This run uses the IHP SG13G2 PDK with a modified .lib file. The gates' delay, capacitance and power values were changed, so the results differ from those of the original IHP SG13G2. The other PDK files (.lef, .gds, wire RC) are unchanged.

File: config.mk
export PLATFORM = ihp-sg13g2
export DESIGN_NAME = core_cmt_trap_flat
export DESIGN_NICKNAME = d
export VERILOG_FILES = /design/src/rtl/core_cmt_trap_if.sv /design/src/rtl/core_cmt_trap.sv /design/src/flat_wrapper.sv
export SDC_FILE = /design/constraint.sdc
export NUM_CORES = 1
export LEC_CHECK = 0
export BUFFER_PORTS_ARGS = -buffer_cell sg13g2_buf_2
export CAP_MARGIN = 10
export CELL_PAD_IN_SITES_DETAIL_PLACEMENT = 1
export CELL_PAD_IN_SITES_GLOBAL_PLACEMENT = 2
export CORE_MARGIN = 20
export CORE_UTILIZATION = 24
export CTS_BUF_LIST = sg13g2_buf_2
export CTS_CLUSTER_SIZE = 7
export DETAILED_ROUTE_END_ITERATION = 10
export LIB_FILES = /design/modified/sg13g2_stdcell_typ_1p20V_25C.lib
export PLACE_DENSITY_LB_ADDON = 0.15
export SYNTH_ARGS = -nofsm -noshare
export SYNTH_HDL_FRONTEND = slang
export SYNTH_SLANG_ARGS = --single-unit
File: constraint.sdc
create_clock -name clk -period 1.15 [get_ports clk]
set_clock_uncertainty 0.05 [all_clocks]
set_input_delay 0 -clock clk [delete_from_list [all_inputs] [get_ports clk]]
set_output_delay 0 -clock clk [all_outputs]
set_load 0.01 [all_outputs]
File: src/rtl/core_cmt_trap_if.sv
// Commit-stage <-> trap sequencer bundle: retiring instruction, CSR read values,
// CSR update strobes and the fetch flush/redirect handshake.
interface core_cmt_trap_if #(parameter int XLEN = 32);
  logic            cmt_valid;
  logic            cmt_ready;
  logic [XLEN-1:0] cmt_pc;
  logic            cmt_ecall;
  logic            cmt_ebreak;
  logic            cmt_illegal;
  logic            cmt_misalign;
  logic            cmt_mret;
  logic [XLEN-1:0] csr_mstatus_r;
  logic [XLEN-1:0] csr_mtvec_r;
  logic [XLEN-1:0] csr_mepc_r;
  logic            cmt_mstatus_en;
  logic            cmt_mcause_en;
  logic            cmt_mepc_en;
  logic [XLEN-1:0] cmt_mstatus;
  logic [XLEN-1:0] cmt_mcause;
  logic [XLEN-1:0] cmt_mepc;
  logic            cmt_busy;
  logic            flush_req;
  logic [XLEN-1:0] flush_pc;
  logic            flush_ack;

  modport master (
    output cmt_valid, cmt_pc, cmt_ecall, cmt_ebreak, cmt_illegal, cmt_misalign, cmt_mret,
           csr_mstatus_r, csr_mtvec_r, csr_mepc_r, flush_ack,
    input  cmt_ready, cmt_mstatus_en, cmt_mcause_en, cmt_mepc_en,
           cmt_mstatus, cmt_mcause, cmt_mepc, cmt_busy, flush_req, flush_pc
  );

  modport slave (
    input  cmt_valid, cmt_pc, cmt_ecall, cmt_ebreak, cmt_illegal, cmt_misalign, cmt_mret,
           csr_mstatus_r, csr_mtvec_r, csr_mepc_r, flush_ack,
    output cmt_ready, cmt_mstatus_en, cmt_mcause_en, cmt_mepc_en,
           cmt_mstatus, cmt_mcause, cmt_mepc, cmt_busy, flush_req, flush_pc
  );
endinterface

File: src/rtl/core_cmt_trap.sv
// Commit-stage trap/mret sequencer: IDLE -> UPD (one-cycle CSR update) -> FLUSH (until ack).
// Optional trap counter enabled by defining CORE_CMT_TRAP_CNT_EN.
module core_cmt_trap #(
  parameter int XLEN     = 32,
  parameter int MCAUSE_W = 4
) (
  input  logic              clk,
  input  logic              rst,
  core_cmt_trap_if.slave    bus,
  output logic [31:0]       cmt_trap_cnt
);
  typedef enum logic [1:0] {IDLE, UPD, FLUSH} state_t;

  localparam logic [XLEN-1:0]     ALIGN_MASK   = ~XLEN'(3);
  localparam logic [MCAUSE_W-1:0] CAUSE_MISAL  = MCAUSE_W'(0);
  localparam logic [MCAUSE_W-1:0] CAUSE_ILLEG  = MCAUSE_W'(2);
  localparam logic [MCAUSE_W-1:0] CAUSE_EBREAK = MCAUSE_W'(3);
  localparam logic [MCAUSE_W-1:0] CAUSE_ECALL  = MCAUSE_W'(11);

  state_t              state;
  logic                ready_q, busy_q, flush_q, is_trap_q;
  logic [XLEN-1:0]     pc_q, flush_pc_q;
  logic [MCAUSE_W-1:0] cause_q, cause_d;
  logic                any_exc, accept, in_upd;

  assign any_exc = bus.cmt_misalign | bus.cmt_illegal | bus.cmt_ebreak | bus.cmt_ecall;
  assign accept  = bus.cmt_valid & ready_q;

  always_comb begin
    cause_d = CAUSE_ECALL;
    if (bus.cmt_misalign)     cause_d = CAUSE_MISAL;
    else if (bus.cmt_illegal) cause_d = CAUSE_ILLEG;
    else if (bus.cmt_ebreak)  cause_d = CAUSE_EBREAK;
  end

  always_ff @(posedge clk) begin
    if (rst) begin
      state      <= IDLE;
      ready_q    <= 1'b1;
      busy_q     <= 1'b0;
      flush_q    <= 1'b0;
      flush_pc_q <= '0;
      is_trap_q  <= 1'b0;
      pc_q       <= '0;
      cause_q    <= '0;
    end else begin
      case (state)
        IDLE: if (accept && (any_exc || bus.cmt_mret)) begin
          pc_q      <= bus.cmt_pc & ALIGN_MASK;
          cause_q   <= cause_d;
          is_trap_q <= any_exc;
          ready_q   <= 1'b0;
          busy_q    <= 1'b1;
          state     <= UPD;
        end
        UPD: begin
          // Redirect target is taken from the CSRs as they stand in the update cycle.
          flush_pc_q <= is_trap_q ? (bus.csr_mtvec_r & ALIGN_MASK) : bus.csr_mepc_r;
          flush_q    <= 1'b1;
          state      <= FLUSH;
        end
        FLUSH: if (bus.flush_ack) begin
          flush_q <= 1'b0;
          ready_q <= 1'b1;
          busy_q  <= 1'b0;
          state   <= IDLE;
        end
        default: state <= IDLE;
      endcase
    end
  end

  // Strobes decode the state register; gating with rst drops an update caught by reset.
  assign in_upd = (state == UPD) && !rst;

  always_comb begin
    bus.cmt_mstatus_en = 1'b0;
    bus.cmt_mcause_en  = 1'b0;
    bus.cmt_mepc_en    = 1'b0;
    bus.cmt_mstatus    = '0;
    bus.cmt_mcause     = '0;
    bus.cmt_mepc       = '0;
    if (in_upd) begin
      bus.cmt_mstatus_en     = 1'b1;
      bus.cmt_mstatus        = bus.csr_mstatus_r;
      bus.cmt_mstatus[12:11] = 2'b11;
      if (is_trap_q) begin
        bus.cmt_mstatus[7] = bus.csr_mstatus_r[3];
        bus.cmt_mstatus[3] = 1'b0;
        bus.cmt_mcause_en  = 1'b1;
        bus.cmt_mcause     = {{(XLEN-MCAUSE_W){1'b0}}, cause_q};
        bus.cmt_mepc_en    = 1'b1;
        bus.cmt_mepc       = pc_q;
      end else begin
        bus.cmt_mstatus[3] = bus.csr_mstatus_r[7];
        bus.cmt_mstatus[7] = 1'b1;
      end
    end
  end

  assign bus.cmt_ready = ready_q;
  assign bus.cmt_busy  = busy_q;
  assign bus.flush_req = flush_q;
  assign bus.flush_pc  = flush_pc_q;

`ifdef CORE_CMT_TRAP_CNT_EN
  logic [31:0] trap_cnt_q;
  always_ff @(posedge clk) begin
    if (rst)                 trap_cnt_q <= '0;
    else if (in_upd && is_trap_q) trap_cnt_q <= trap_cnt_q + 32'd1;
  end
  assign cmt_trap_cnt = trap_cnt_q;
`else
  assign cmt_trap_cnt = '0;
`endif
endmodule
File: src/flat_wrapper.sv
// flat-port wrapper written by rule: the top's interface ports become plain ports
module core_cmt_trap_flat 
#(
  parameter int XLEN     = 32,
  parameter int MCAUSE_W = 4
)
  (clk, rst, cmt_trap_cnt, bus_cmt_valid, bus_cmt_pc, bus_cmt_ecall, bus_cmt_ebreak, bus_cmt_illegal, bus_cmt_misalign, bus_cmt_mret, bus_csr_mstatus_r, bus_csr_mtvec_r, bus_csr_mepc_r, bus_flush_ack, bus_cmt_ready, bus_cmt_mstatus_en, bus_cmt_mcause_en, bus_cmt_mepc_en, bus_cmt_mstatus, bus_cmt_mcause, bus_cmt_mepc, bus_cmt_busy, bus_flush_req, bus_flush_pc);
  core_cmt_trap_if #(.XLEN(XLEN)) bus_i ();
  input  logic clk;
  input  logic rst;
  output logic [31:0] cmt_trap_cnt;
  input wire logic [$bits(bus_i.cmt_valid)-1:0] bus_cmt_valid;
  input wire logic [$bits(bus_i.cmt_pc)-1:0] bus_cmt_pc;
  input wire logic [$bits(bus_i.cmt_ecall)-1:0] bus_cmt_ecall;
  input wire logic [$bits(bus_i.cmt_ebreak)-1:0] bus_cmt_ebreak;
  input wire logic [$bits(bus_i.cmt_illegal)-1:0] bus_cmt_illegal;
  input wire logic [$bits(bus_i.cmt_misalign)-1:0] bus_cmt_misalign;
  input wire logic [$bits(bus_i.cmt_mret)-1:0] bus_cmt_mret;
  input wire logic [$bits(bus_i.csr_mstatus_r)-1:0] bus_csr_mstatus_r;
  input wire logic [$bits(bus_i.csr_mtvec_r)-1:0] bus_csr_mtvec_r;
  input wire logic [$bits(bus_i.csr_mepc_r)-1:0] bus_csr_mepc_r;
  input wire logic [$bits(bus_i.flush_ack)-1:0] bus_flush_ack;
  output wire logic [$bits(bus_i.cmt_ready)-1:0] bus_cmt_ready;
  output wire logic [$bits(bus_i.cmt_mstatus_en)-1:0] bus_cmt_mstatus_en;
  output wire logic [$bits(bus_i.cmt_mcause_en)-1:0] bus_cmt_mcause_en;
  output wire logic [$bits(bus_i.cmt_mepc_en)-1:0] bus_cmt_mepc_en;
  output wire logic [$bits(bus_i.cmt_mstatus)-1:0] bus_cmt_mstatus;
  output wire logic [$bits(bus_i.cmt_mcause)-1:0] bus_cmt_mcause;
  output wire logic [$bits(bus_i.cmt_mepc)-1:0] bus_cmt_mepc;
  output wire logic [$bits(bus_i.cmt_busy)-1:0] bus_cmt_busy;
  output wire logic [$bits(bus_i.flush_req)-1:0] bus_flush_req;
  output wire logic [$bits(bus_i.flush_pc)-1:0] bus_flush_pc;
  assign bus_i.cmt_valid = bus_cmt_valid;
  assign bus_i.cmt_pc = bus_cmt_pc;
  assign bus_i.cmt_ecall = bus_cmt_ecall;
  assign bus_i.cmt_ebreak = bus_cmt_ebreak;
  assign bus_i.cmt_illegal = bus_cmt_illegal;
  assign bus_i.cmt_misalign = bus_cmt_misalign;
  assign bus_i.cmt_mret = bus_cmt_mret;
  assign bus_i.csr_mstatus_r = bus_csr_mstatus_r;
  assign bus_i.csr_mtvec_r = bus_csr_mtvec_r;
  assign bus_i.csr_mepc_r = bus_csr_mepc_r;
  assign bus_i.flush_ack = bus_flush_ack;
  assign bus_cmt_ready = bus_i.cmt_ready;
  assign bus_cmt_mstatus_en = bus_i.cmt_mstatus_en;
  assign bus_cmt_mcause_en = bus_i.cmt_mcause_en;
  assign bus_cmt_mepc_en = bus_i.cmt_mepc_en;
  assign bus_cmt_mstatus = bus_i.cmt_mstatus;
  assign bus_cmt_mcause = bus_i.cmt_mcause;
  assign bus_cmt_mepc = bus_i.cmt_mepc;
  assign bus_cmt_busy = bus_i.cmt_busy;
  assign bus_flush_req = bus_i.flush_req;
  assign bus_flush_pc = bus_i.flush_pc;
  core_cmt_trap #(.XLEN(XLEN), .MCAUSE_W(MCAUSE_W)) u_core (.clk(clk), .rst(rst), .bus(bus_i), .cmt_trap_cnt(cmt_trap_cnt));
endmodule
File: ihp-sg13g2_excerpts/config.mk
# Excerpt of ihp-sg13g2/config.mk
# A value set with ?= is a default, which the design's own settings replace.
export DONT_USE_CELLS += \
sg13g2_lgcp_1 \
sg13g2_sighold \
sg13g2_slgcp_1 \
sg13g2_dfrbp_2
export IO_PLACER_V ?= Metal2
export IO_PLACER_H ?= Metal3
export CORE_MARGIN ?= 17.5
export PLACE_DENSITY ?= 0.65
export MIN_ROUTING_LAYER    ?= Metal2
export MAX_ROUTING_LAYER    ?= Metal5
File: ihp-sg13g2_excerpts/tech.lef
# Excerpt of ihp-sg13g2/lef/sg13g2_tech.lef
LAYER Metal2
  TYPE ROUTING ;
  DIRECTION VERTICAL ;
  PITCH 0.48 ;
  WIDTH 0.20 ;
END Metal2
LAYER Metal3
  TYPE ROUTING ;
  DIRECTION HORIZONTAL ;
  PITCH 0.42 ;
  WIDTH 0.20 ;
END Metal3
LAYER Metal4
  TYPE ROUTING ;
  DIRECTION VERTICAL ;
  PITCH 0.48 ;
  WIDTH 0.20 ;
END Metal4
LAYER Metal5
  TYPE ROUTING ;
  DIRECTION HORIZONTAL ;
  PITCH 0.42 ;
  WIDTH 0.20 ;
END Metal5
# Excerpt of ihp-sg13g2/lef/sg13g2_stdcell.lef
SITE CoreSite
  CLASS CORE ;
  SIZE 0.48 BY 3.78 ;
END CoreSite
File: ihp-sg13g2_excerpts/setRC.tcl
# Excerpt of ihp-sg13g2/setRC.tcl
# Resistance in kohm and capacitance in pF, per um of wire. Final timing uses extracted values instead.
set_layer_rc -layer Metal2 -resistance 2.53519E-03 -capacitance 1.69121E-04
set_layer_rc -layer Metal3 -resistance 1.54329E-03 -capacitance 1.82832E-04
set_layer_rc -layer Metal4 -resistance 6.31424E-04 -capacitance 1.66454E-04
set_layer_rc -layer Metal5 -resistance 6.84051E-04 -capacitance 8.57431E-05
set_wire_rc -signal -resistance 2.07259E-03 -capacitance 1.73072E-04
set_wire_rc -clock -resistance 2.48603E-03 -capacitance 1.44812E-04
File: ihp-sg13g2_excerpts/modified/cells.lib
/* Modified .lib (not the original IHP SG13G2 values) */
/* An excerpt, not the whole library; the values are the modified ones that the flow read. Cells:
   for some kinds of gate, the type with the most total area after synthesis (run 1). Some cells of
   the worst setup path after synthesis (run 1) are included. Some of that path's arcs have their
   delay table, with only the index points near the path's slews and loads. Of an arc's conditions,
   only those that set its delay on the path are kept. The other tables are samples, cut to their
   first index points. Other cells, attributes and tables are omitted. */
/* /design/modified/sg13g2_stdcell_typ_1p20V_25C.lib (modified) */
library (sg13g2_stdcell_typ_1p20V_25C) {
  delay_model : table_lookup;
  capacitive_load_unit (1,pf);
  leakage_power_unit : "1pW";
  time_unit : "1ns";
  voltage_unit : "1V";
  nom_voltage : 1.2;
  power_lut_template (POWER_7x7ds1) {
    variable_1 : input_transition_time;
    variable_2 : total_output_net_capacitance;
  }
  lu_table_template (TIMING_DELAY_7x7ds1) {
    variable_1 : input_net_transition;
    variable_2 : total_output_net_capacitance;
  }
  power_lut_template (passive_POWER_7x1ds1) {
    variable_1 : input_transition_time;
  }
  cell (sg13g2_a21oi_1) {
    area : 9.072;
    cell_leakage_power : 183.163;
    pin (Y) {
      direction : "output";
      function : "!((A1*A2)+B1)";
      timing () {
        related_pin : "A1";
        timing_sense : negative_unate;
        timing_type : combinational;
        cell_rise (TIMING_DELAY_7x7ds1) {
          index_1 ("0.0186, 0.0966");
          index_2 ("0.001, 0.0234");
          values ( \
            "0.0619215, 0.235888", \
            "0.0958951, 0.278734" \
          );
        }
      }
    }
    pin (A1) {
      direction : "input";
      capacitance : 0.00346601;
    }
    pin (A2) {
      direction : "input";
      capacitance : 0.00350691;
    }
    pin (B1) {
      direction : "input";
      capacitance : 0.00331003;
    }
  }
  cell (sg13g2_and2_1) {
    area : 9.072;
    cell_leakage_power : 137.61;
    pin (X) {
      direction : "output";
      function : "(A*B)";
    }
    pin (A) {
      direction : "input";
      capacitance : 0.00241543;
    }
    pin (B) {
      direction : "input";
      capacitance : 0.00240931;
    }
  }
  cell (sg13g2_and2_2) {
    area : 10.8864;
    pin (X) {
      direction : "output";
      function : "(A*B)";
      timing () {
        related_pin : "A";
        timing_sense : positive_unate;
        timing_type : combinational;
        cell_rise (TIMING_DELAY_7x7ds1) {
          index_1 ("0.174, 0.3294");
          index_2 ("0.001, 0.0468");
          values ( \
            "0.145912, 0.227289", \
            "0.184273, 0.269529" \
          );
        }
      }
    }
    pin (A) {
      direction : "input";
      capacitance : 0.00241171;
    }
    pin (B) {
      direction : "input";
      capacitance : 0.00242556;
    }
  }
  cell (sg13g2_buf_1) {
    area : 7.2576;
    cell_leakage_power : 129.071;
    pin (X) {
      direction : "output";
      function : "A";
      internal_power () {
        related_pin : "A";
        rise_power (POWER_7x7ds1) {
          index_1 ("0.0186, 0.0966");
          index_2 ("0.001, 0.0234");
          values ( \
            "0.00497155, 0.00532825", \
            "0.00473545, 0.00502783" \
          );
        }
      }
    }
    pin (A) {
      direction : "input";
      capacitance : 0.00215022;
    }
  }
  cell (sg13g2_buf_16) {
    area : 45.36;
    pin (X) {
      direction : "output";
      function : "A";
      timing () {
        related_pin : "A";
        timing_sense : positive_unate;
        timing_type : combinational;
        cell_rise (TIMING_DELAY_7x7ds1) {
          index_1 ("0.0186, 0.0966, 0.174");
          index_2 ("0.001, 0.3744");
          values ( \
            "0.0666038, 0.154631", \
            "0.111396, 0.200843", \
            "0.140451, 0.232298" \
          );
        }
      }
    }
    pin (A) {
      direction : "input";
      capacitance : 0.0161974;
    }
  }
  cell (sg13g2_dfrbpq_1) {
    area : 48.9888;
    cell_leakage_power : 934.244;
    pin (Q) {
      direction : "output";
      function : "IQ";
      timing () {
        related_pin : "CLK";
        timing_sense : non_unate;
        timing_type : rising_edge;
        cell_rise (TIMING_DELAY_7x7ds1) {
          index_1 ("0.0186, 0.0966, 0.174");
          index_2 ("0.001, 0.0234");
          values ( \
            "0.187574, 0.265867", \
            "0.23266, 0.311642", \
            "0.263462, 0.3423" \
          );
        }
      }
    }
    pin (CLK) {
      direction : "input";
      capacitance : 0.00324053;
      internal_power () {
        rise_power (passive_POWER_7x1ds1) {
          index_1 ("0.0186, 0.0966, 0.174");
          values ( \
            "0.00718042, 0.00692933, 0.00694648" \
          );
        }
      }
    }
    pin (D) {
      direction : "input";
      capacitance : 0.00166096;
    }
    pin (RESET_B) {
      direction : "input";
      capacitance : 0.00595139;
    }
    ff (IQ,IQN) {
      clear : "RESET_B'";
      clocked_on : "CLK";
      next_state : "D";
    }
  }
  cell (sg13g2_inv_1) {
    area : 5.4432;
    cell_leakage_power : 91.3546;
    pin (Y) {
      direction : "output";
      function : "!(A)";
    }
    pin (A) {
      direction : "input";
      capacitance : 0.0025807;
    }
  }
  cell (sg13g2_inv_4) {
    area : 10.8864;
    pin (Y) {
      direction : "output";
      function : "!(A)";
      timing () {
        related_pin : "A";
        timing_sense : negative_unate;
        timing_type : combinational;
        cell_fall (TIMING_DELAY_7x7ds1) {
          index_1 ("0.0966, 0.174");
          index_2 ("0.001, 0.0936");
          values ( \
            "0.0380566, 0.140036", \
            "0.0475213, 0.180436" \
          );
        }
      }
    }
    pin (A) {
      direction : "input";
      capacitance : 0.010099;
    }
  }
  cell (sg13g2_mux2_1) {
    area : 18.144;
    cell_leakage_power : 487.751;
    pin (X) {
      direction : "output";
      function : "(!S*A0)+(S*A1)";
      timing () {
        related_pin : "S";
        timing_sense : negative_unate;
        timing_type : combinational;
        when : "(A0 * !A1)";
        cell_fall (TIMING_DELAY_7x7ds1) {
          index_1 ("0.0186, 0.0966");
          index_2 ("0.001, 0.0234");
          values ( \
            "0.137221, 0.202637", \
            "0.170272, 0.235617" \
          );
        }
      }
      internal_power () {
        related_pin : "S";
        rise_power (POWER_7x7ds1) {
          index_1 ("0.0186, 0.0966");
          index_2 ("0.001, 0.0234");
          values ( \
            "0.0056276, 0.00586357", \
            "0.00557097, 0.00579497" \
          );
        }
      }
    }
    pin (A0) {
      direction : "input";
      capacitance : 0.0035591;
    }
    pin (A1) {
      direction : "input";
      capacitance : 0.0036923;
    }
    pin (S) {
      direction : "input";
      capacitance : 0.0064644;
    }
  }
  cell (sg13g2_nand2b_1) {
    area : 9.072;
    cell_leakage_power : 163.345;
    pin (Y) {
      direction : "output";
      function : "!(!A_N*B)";
      timing () {
        related_pin : "A_N";
        timing_sense : positive_unate;
        timing_type : combinational;
        cell_rise (TIMING_DELAY_7x7ds1) {
          index_1 ("0.0186, 0.0966, 0.174");
          index_2 ("0.001, 0.0234");
          values ( \
            "0.0739677, 0.166939", \
            "0.121326, 0.215109", \
            "0.151194, 0.245835" \
          );
        }
      }
    }
    pin (A_N) {
      direction : "input";
      capacitance : 0.00199554;
    }
    pin (B) {
      direction : "input";
      capacitance : 0.00269258;
    }
  }
  cell (sg13g2_nor2b_1) {
    area : 9.072;
    cell_leakage_power : 158.915;
    pin (Y) {
      direction : "output";
      function : "!(A+!B_N)";
    }
    pin (A) {
      direction : "input";
      capacitance : 0.00347894;
    }
    pin (B_N) {
      direction : "input";
      capacitance : 0.00269646;
    }
  }
  cell (sg13g2_nor4_2) {
    area : 21.7728;
    pin (Y) {
      direction : "output";
      function : "!(A+B+C+D)";
      timing () {
        related_pin : "B";
        timing_sense : negative_unate;
        timing_type : combinational;
        cell_rise (TIMING_DELAY_7x7ds1) {
          index_1 ("0.0186, 0.0966");
          index_2 ("0.001, 0.0468");
          values ( \
            "0.0989539, 0.354524", \
            "0.122548, 0.379354" \
          );
        }
      }
    }
    pin (A) {
      direction : "input";
      capacitance : 0.00685307;
    }
    pin (B) {
      direction : "input";
      capacitance : 0.00680342;
    }
    pin (C) {
      direction : "input";
      capacitance : 0.00674975;
    }
    pin (D) {
      direction : "input";
      capacitance : 0.00658542;
    }
  }
  cell (sg13g2_o21ai_1) {
    area : 9.072;
    cell_leakage_power : 216.554;
    pin (Y) {
      direction : "output";
      function : "!((A1+A2)*B1)";
      timing () {
        related_pin : "A1";
        timing_sense : negative_unate;
        timing_type : combinational;
        cell_rise (TIMING_DELAY_7x7ds1) {
          index_1 ("0.0186, 0.0966");
          index_2 ("0.001, 0.0234, 0.039");
          values ( \
            "0.0601573, 0.201264, 0.297886", \
            "0.0858135, 0.230429, 0.327305" \
          );
        }
      }
    }
    pin (A1) {
      direction : "input";
      capacitance : 0.00310183;
    }
    pin (A2) {
      direction : "input";
      capacitance : 0.00307335;
    }
    pin (B1) {
      direction : "input";
      capacitance : 0.00295286;
    }
  }
  cell (sg13g2_tiehi) {
    area : 7.2576;
    cell_leakage_power : 66.1954;
    pin (L_HI) {
      direction : "output";
      function : "1";
    }
  }
}
(results with the modified .lib)
The excerpt's cells in the synthesized netlist (run 1)
Instances and area
  dfrbpq_1: count 71, area of all instances 3478.2 µm²
  mux2_1: count 58, area of all instances 1052.4 µm²
  buf_1: count 83, area of all instances 602.4 µm²
  nor2b_1: count 65, area of all instances 589.7 µm²
  and2_1: count 63, area of all instances 571.5 µm²
  buf_16: count 4, area of all instances 181.4 µm²
  a21oi_1: count 6, area of all instances 54.4 µm²
  inv_1: count 6, area of all instances 32.7 µm²
  nand2b_1: count 3, area of all instances 27.2 µm²
  o21ai_1: count 3, area of all instances 27.2 µm²
  nor4_2: count 1, area of all instances 21.8 µm²
  and2_2: count 1, area of all instances 10.9 µm²
  inv_4: count 1, area of all instances 10.9 µm²
  tiehi: count 1, area of all instances 7.3 µm²
  types not in the excerpt (13): count 124, area of all instances 1103.1 µm²
  total: count 490, area of all instances 7771.0 µm²

Worst setup path after synthesis (run 1), arc by arc
No wires, ideal clock.
Start of the path
  path kind: register to register
  clock arrival at the launching flip-flop: 0.0000 ns
Arcs
  dfrbpq_1: arc CLK -> Q, transitions rise -> rise, input slew 0.0000 ns, fanout 2, load capacitance 0.0203 pF, arc delay 0.2441 ns
  inv_4: arc A -> Y, transitions rise -> fall, input slew 0.1094 ns, fanout 2, load capacitance 0.0102 pF, arc delay 0.0503 ns
  nor4_2: arc B -> Y, transitions fall -> rise, input slew 0.0343 ns, fanout 7, load capacitance 0.0213 pF, arc delay 0.2172 ns
  and2_2: arc A -> X, transitions rise -> rise, input slew 0.2223 ns, fanout 1, load capacitance 0.0165 pF, arc delay 0.1857 ns
  buf_16: arc A -> X, transitions rise -> rise, input slew 0.0588 ns, fanout 7, load capacitance 0.0722 pF, arc delay 0.1066 ns
  buf_16: arc A -> X, transitions rise -> rise, input slew 0.0398 ns, fanout 10, load capacitance 0.0652 pF, arc delay 0.0940 ns
  mux2_1: arc S -> X, transitions rise -> fall, input slew 0.0368 ns, fanout 1, load capacitance 0.0017 pF, arc delay 0.1469 ns
End of the path
  arrival time: 1.0447 ns
  required time: 0.9536 ns
  path slack: -0.0911 ns

(results with the modified .lib)
==> impl_metrics.ini, run 1 <==
[place]
place_congestion = 0.5632
numPortBuffers = 233
hpwlAfterDp_microns = 20890
numPlacedInstances = 816

[timing]
finalCritPeriodShare = 1.298
max_freq_mhz = 670.1
rsz0062_at_grt = yes
period_minus_slack_ns = 1.492
setup_viol = 129
whs_ns = 0.1805
drv_fanout = 1
setup_slack_ns = -0.3424
slew_headroom = 0.9100
hold_viol = 0
finalSetupTns_ns = -27.39
drv_slew = 0
tightest_slew_ns = 0.2256

[critical_path]
rr_endpoint = u_core.pc_q[18]
regToRegStartpoint = u_core.state[1]
required_ns = 1.10
cp-endpoint = bus_cmt_mstatus[4]
worstPathArrival_ns = 1.44
crit_fanout = 5
reg2reg_depth = 6
worst_setup_path_start_kind = flip-flop
crit_start = u_core.state[1]
rrSetupSlack_ns = -0.25
worstSetupEndpointType = primary output
path_class = flip-flop to primary output

[drt]
drt-total-wl_microns = 26240
route.vias.total = 4218
routed.top_layer = Metal4
detail-route-antenna-nets = 0
metal4_length_microns = 30
wl_metal2_microns = 15690
drt_iter0_markers = 158
route.detailed.drc = 0
via_per_inst = 4.376
drt_first_pass_iters = 4
wl_metal3_microns = 10520
avgRoutedWirePerCell_microns = 27.22

[layout]
area_growth_pct = 70.56
post-route-util = 0.4246
drive_gt1_frac = 0.3330
nets = 1088
filler_cell_count = 2224
stdcell_count = 964
multi_input_area_sq_mm = 0.003324
antenna_cells = 0
seqCellArea_sq_mm = 0.003485

[status]
status = finished, violations left
violations = fanout limit, setup timing

[power_and_ir_drop]
cellPowerDensity_mw_per_mm2 = 359.3
ir_worst_vdd_mv = 4.859
finalPower_uw = 4762
cellLeakagePower_uw = 1.349

[global_routing]
grt_start_max_net_pins = 17
grt_pass1_wl_microns = 36760
track_usage = 0.06937
antenna_found_initial = 0
first_global_vias = 4716
grt-ovfl-total = 0

[synthesis]
synth_top_area_share = 0.4476
synth-xor-area-share = 0
synthMuxAreaShare = 0.1431
synth_comb_area_leader = simple AND/OR/NAND/NOR gates
synth_ff_type = dfrbpq_1
synth.largest_area_cell = dfrbpq_1
synthTopCellsByArea = dfrbpq_1 (45%), mux2_1 (14%), buf_1 (7.8%), nor2b_1 (7.6%), and2_1 (7.4%)
synth_area_sq_mm = 0.007771
synth.distinct_cells = 27
synthCells = 490
synth-compound-area-share = 0.01704
yosys.area_share.simple = 0.2631
seq_area_frac_synth = 0.4476
synth_most_common_cell = buf_1
synth_commonest_cells = buf_1 (83), dfrbpq_1 (71), nor2b_1 (65), nor2_1 (64), and2_1 (63)
syn_avg_cell_area_sq_um = 15.86
yosys_warnings = 1
ys_ff_latch = 71

[clock_tree]
cts_tree = built
clockBufferDepth = 2
clkTransAtPathRegs_ns = 0.08
cts-htree-levels = 4
cts.sinks = 71
clk_latency_ns = 0.40
cts_made_buffers = 17
root_buffer = buf_2

[die]
die-area_sq_mm = 0.04837
nWellTaps = 0
fp-row-count = 46
ioPinCount = 303
die_w_microns = 219.9
initial_utilization = 0.2490
core_sq_mm = 0.03121
die_h_microns = 219.9

[job]
maxCapViolCount = 0

[worst_hold_path]
min_path_type = primary input to primary output
min_from = bus_csr_mstatus_r[19]
-- sequential cells by signal (all words and copies together), names as in the netlist --
| register | flops |
|---|---|
| u_core.bus.cmt_busy | 1 |
| u_core.bus.cmt_ready | 1 |
| u_core.bus.flush_pc | 32 |
| u_core.bus.flush_req | 1 |
| u_core.cause_q | 3 |
| u_core.is_trap_q | 1 |
| u_core.pc_q | 30 |
| u_core.state | 2 |
-- cells by family after synthesis --
group           after synthesis
simple gates                236
buf+inv                     107
flops                        71
mux                          61
compound gates               13
other cells                   2
-- worst min-delay path by stage --
stage | end | slack [ns] | cells past startpoint
2_1_floorplan | bus_cmt_mstatus[0] | 0.02 | 1
3_3_place_gp | bus_cmt_mstatus[26] | 0.18 | 3
3_5_place_dp | bus_cmt_mstatus[19] | 0.18 | 3
4_1_cts | u_core.is_trap_q | 0.01 | 6
5_1_grt | u_core.cause_q[1] | 0.15 | 4
6_report | bus_cmt_mstatus[19] | 0.18 | 3
-- cells in the final DEF, fill, tap and decap left out, types with 15 or more instances in the layout --
cell           Yosys  layout
buf_2             10     257
tielo              1      63
and2_1            63      60
mux2_1            58      58
buf_1             83      29
tiehi              1      71
dlygate4sd3_1      0     104
nor2_1            64      61
buf_8              3      33
dfrbpq_1          71      67
inv_1              6      15
nor3_1            32      32
nor2b_1           65      63
-- routing by layer --
| layer | up-vias | GRT usage |
|---|---|---|
| Metal5 | - | 0 |
| Metal2 | 1852 | 0.1829 |
| Metal3 | 14 | 0.1035 |
| Metal4 | 0 | 0 |
| Metal1 | 2352 | - |
-- metrics by stage --
| step | area [sq um] | setup WS [ns] |
|---|---|---|
| floorplan | 8733 | -0.01852 |
| detailed placement | 10640 | -0.08760 |
| finish | 13250 | -0.3424 |
| global placement | 10640 | -0.04957 |
| global route | 13250 | -0.5160 |
| CTS | 13070 | -0.4246 |
-- power by group --
part / internal, uW / switching (uW) / total (uW)
logic: 745 / 606 / 1350
clock network: 363 / 647 / 1010
registers: 2330 / 72.9 / 2400
-- critical path: stages (launching register included) --
cell      delay [ns]
dfrbpq_2        0.25
nand2b_2        0.17
buf_1           0.11
nor2_2          0.10
buf_8           0.13
buf_8           0.09
and2_1          0.09
buf_2           0.10
-- cell type report --
cell class,instances,area share
flip-flops and latches,71,0.2630
tie cells,134,0.07337
repair buffers,410,0.3901
multi-input cells,310,0.2508
clock buffers,23,0.01574
inverters,7,0.003285
clock inverters,9,0.003696
-- what timing repair did --
action	CTS	global route
resized for setup	43	17
setup buffers	12	2
endpoints found under the setup margin	116	137
hold buffers	101	3
hold endpoints to repair	70	4
pin swaps	30	6
No activity file was read; power rests on OpenSTA's default activity.
==> run 2: changes to the inputs <==
--- a/config.mk
+++ b/config.mk
@@ -16,6 +16,7 @@
 export DETAILED_ROUTE_END_ITERATION = 10
 export LIB_FILES = /design/modified/sg13g2_stdcell_typ_1p20V_25C.lib
 export PLACE_DENSITY_LB_ADDON = 0.15
+export SETUP_SLACK_MARGIN = 0.05
 export SYNTH_ARGS = -nofsm -noshare
 export SYNTH_HDL_FRONTEND = slang
 export SYNTH_SLANG_ARGS = --single-unit
(results with the modified .lib)
==> run 2 against run 1 <==
  * The flow still finishes with violations (fanout limit, setup timing)
  * Register-to-register slack gained 0.15 ns
  * Utilization grew 1.5 points
  * Critical path type unchanged
  * Flip-flop and latch count is the same
  * Wire length grew 1.4%
  * Die area is the same
==> impl_metrics.ini, run 2 (synthesis results as in run 1) <==
[global_routing]
grt_start_max_net_pins = 17
grt_pass1_wl_microns = 38330
track_usage = 0.07164
grt-ovfl-total = 0
antenna_found_initial = 0
first_global_vias = 4913

[drt]
drt_iter0_markers = 172
avgRoutedWirePerCell_microns = 27.56
drt_first_pass_iters = 4
drt-total-wl_microns = 26620
route.detailed.drc = 0
detail-route-antenna-nets = 0
via_per_inst = 4.472
route.vias.total = 4320

[timing]
rsz0062_at_grt = yes
max_freq_mhz = 653.4
period_minus_slack_ns = 1.531
drv_slew = 0
drv_fanout = 1
setup_viol = 112
finalCritPeriodShare = 1.331
slew_headroom = 0.9039
setup_slack_ns = -0.3805
finalSetupTns_ns = -24.66
tightest_slew_ns = 0.2411
hold_viol = 0

[die]
die_h_microns = 219.9
ioPinCount = 303
nWellTaps = 0
fp-row-count = 46
die-area_sq_mm = 0.04837
core_sq_mm = 0.03121
die_w_microns = 219.9
initial_utilization = 0.2490

[power_and_ir_drop]
ir_worst_vdd_mv = 4.135
power_switching_uw = 1384
combPwrFrac = 0.298
cellLeakagePower_uw = 1.331
finalPower_uw = 4866
p_int_uw = 3480
sw_frac_of_total = 0.2845
cellPowerDensity_mw_per_mm2 = 354.6
pwr-share-seq = 0.494
pwr-share-clk = 0.208

[clock_tree]
cts_tree = built
root_buffer = buf_2
cts_made_buffers = 17
clkTransAtPathRegs_ns = 0.10
clk_latency_ns = 0.43
cts.sinks = 71
clockBufferDepth = 2
cts-htree-levels = 4

[place]
hpwlAfterDp_microns = 20860
post-place-ws_ns = -0.1175
place_congestion = 0.5874
numPortBuffers = 233

[critical_path]
worstSetupEndpointType = primary output
required_ns = 1.10
crit_fanout = 6
cp_common_cell = buf_8
worstPathArrival_ns = 1.48
max_stage_delay_ns = 0.25
path_class = flip-flop to primary output
crit_chain = nand2b_2 > nor3_2 > buf_8 > buf_8 > and2_1 > buf_2
reg2reg_depth = 5
slowest_stage = dfrbpq_2
worst_setup_path_start_kind = flip-flop

[status]
violations = fanout limit, setup timing
status = finished, violations left

[worst_hold_path]
holdPathStages = 5
min_path_type = primary input to flip-flop

[job]
maxCapViolCount = 0

[layout]
antenna_cells = 0
drive_gt1_frac = 0.3706
area_growth_pct = 76.60
nets = 1091
final_common_cell = buf_2
largest_reg_flops = 32
final_cell_mix = buf_2 (255), dlygate4sd3_1 (101), tiehi (71)
-- run 2: changes by cell type in the layout (fill, tap and decap cells not counted), sizes merged --
| cell | before | now |
|---|---|---|
| dlygate4sd2 | 0 | 1 |
| buf | 329 | 333 |
| dlygate4sd3 | 104 | 101 |
-- run 2: worst max-delay path: cells and delay by family, from the launching register on --
| family | cells | cell delay [ns] |
|---|---|---|
| buffers and inverters | 3 | 0.36 |
| AND/OR/NAND/NOR | 3 | 0.42 |
| flip-flops | 1 | 0.25 |
-- run 2: through the flow --
step | cell area (sq um) | instances | hold WS [ns] | util
3_3_place_gp | 10660 | 813 | 0.1777 | 0.3416
5_1_grt | 13720 | 966 | 0.01847 | 0.4397
6_report | 13720 | 966 | 0.05607 | 0.4397
3_5_place_dp | 10690 | 816 | 0.1763 | 0.3423
2_1_floorplan | 8733 | 622 | 0.02142 | -
4_1_cts | 13310 | 964 | 0.03980 | 0.4264
-- run 2: what timing repair did --
item                                   CTS  global route
hold buffers                           101             1
setup buffers                           23            11
resized for setup                       73            42
pin swaps                               58             9
gates cloned                             0             0
endpoints found under the hold margin   70             1
setup endpoints to repair              132           139
-- run 2: area by class of cell --
class                           count  area, sq um
Fill cell                        2196        17490
Timing Repair Buffer              413         5509
Sequential cell                    71         3485
Multi-Input combinational cell    310         3466
Tie cell                          134        972.5
Clock buffer                       22        199.6
Clock inverter                      9        48.99
Inverter                            7        43.55
-- run 2: layer usage --
layer | track usage | vias up | routed length, microns
Metal1 | - | 2359 | -
Metal2 | 0.1883 | 1933 | 15620
Metal3 | 0.1074 | 28 | 10840
Metal4 | 0 | 0 | 157
Metal5 | 0 | - | 0
-- run 2: final timing paths --
path / start / end / slack [ns]
worst max register to register: u_core.state[1] / u_core.pc_q[24] / -0.10
worst min-delay path: rst / u_core.pc_q[12] / 0.06
worst min register to register: u_core.bus.flush_pc[22] / u_core.bus.flush_pc[22] / 0.33
worst max-delay path: u_core.state[1] / bus_cmt_mepc[17] / -0.38
-- run 2: power by group through the flow --
stage	logic, uW	clock network [uW]	registers [uW]
after floorplan	648	0	2450
after global placement	1020	0	2450
after detailed placement	1030	0	2460
after CTS	1370	1070	2400
after global routing	1580	1180	2410
final	1450	1010	2400
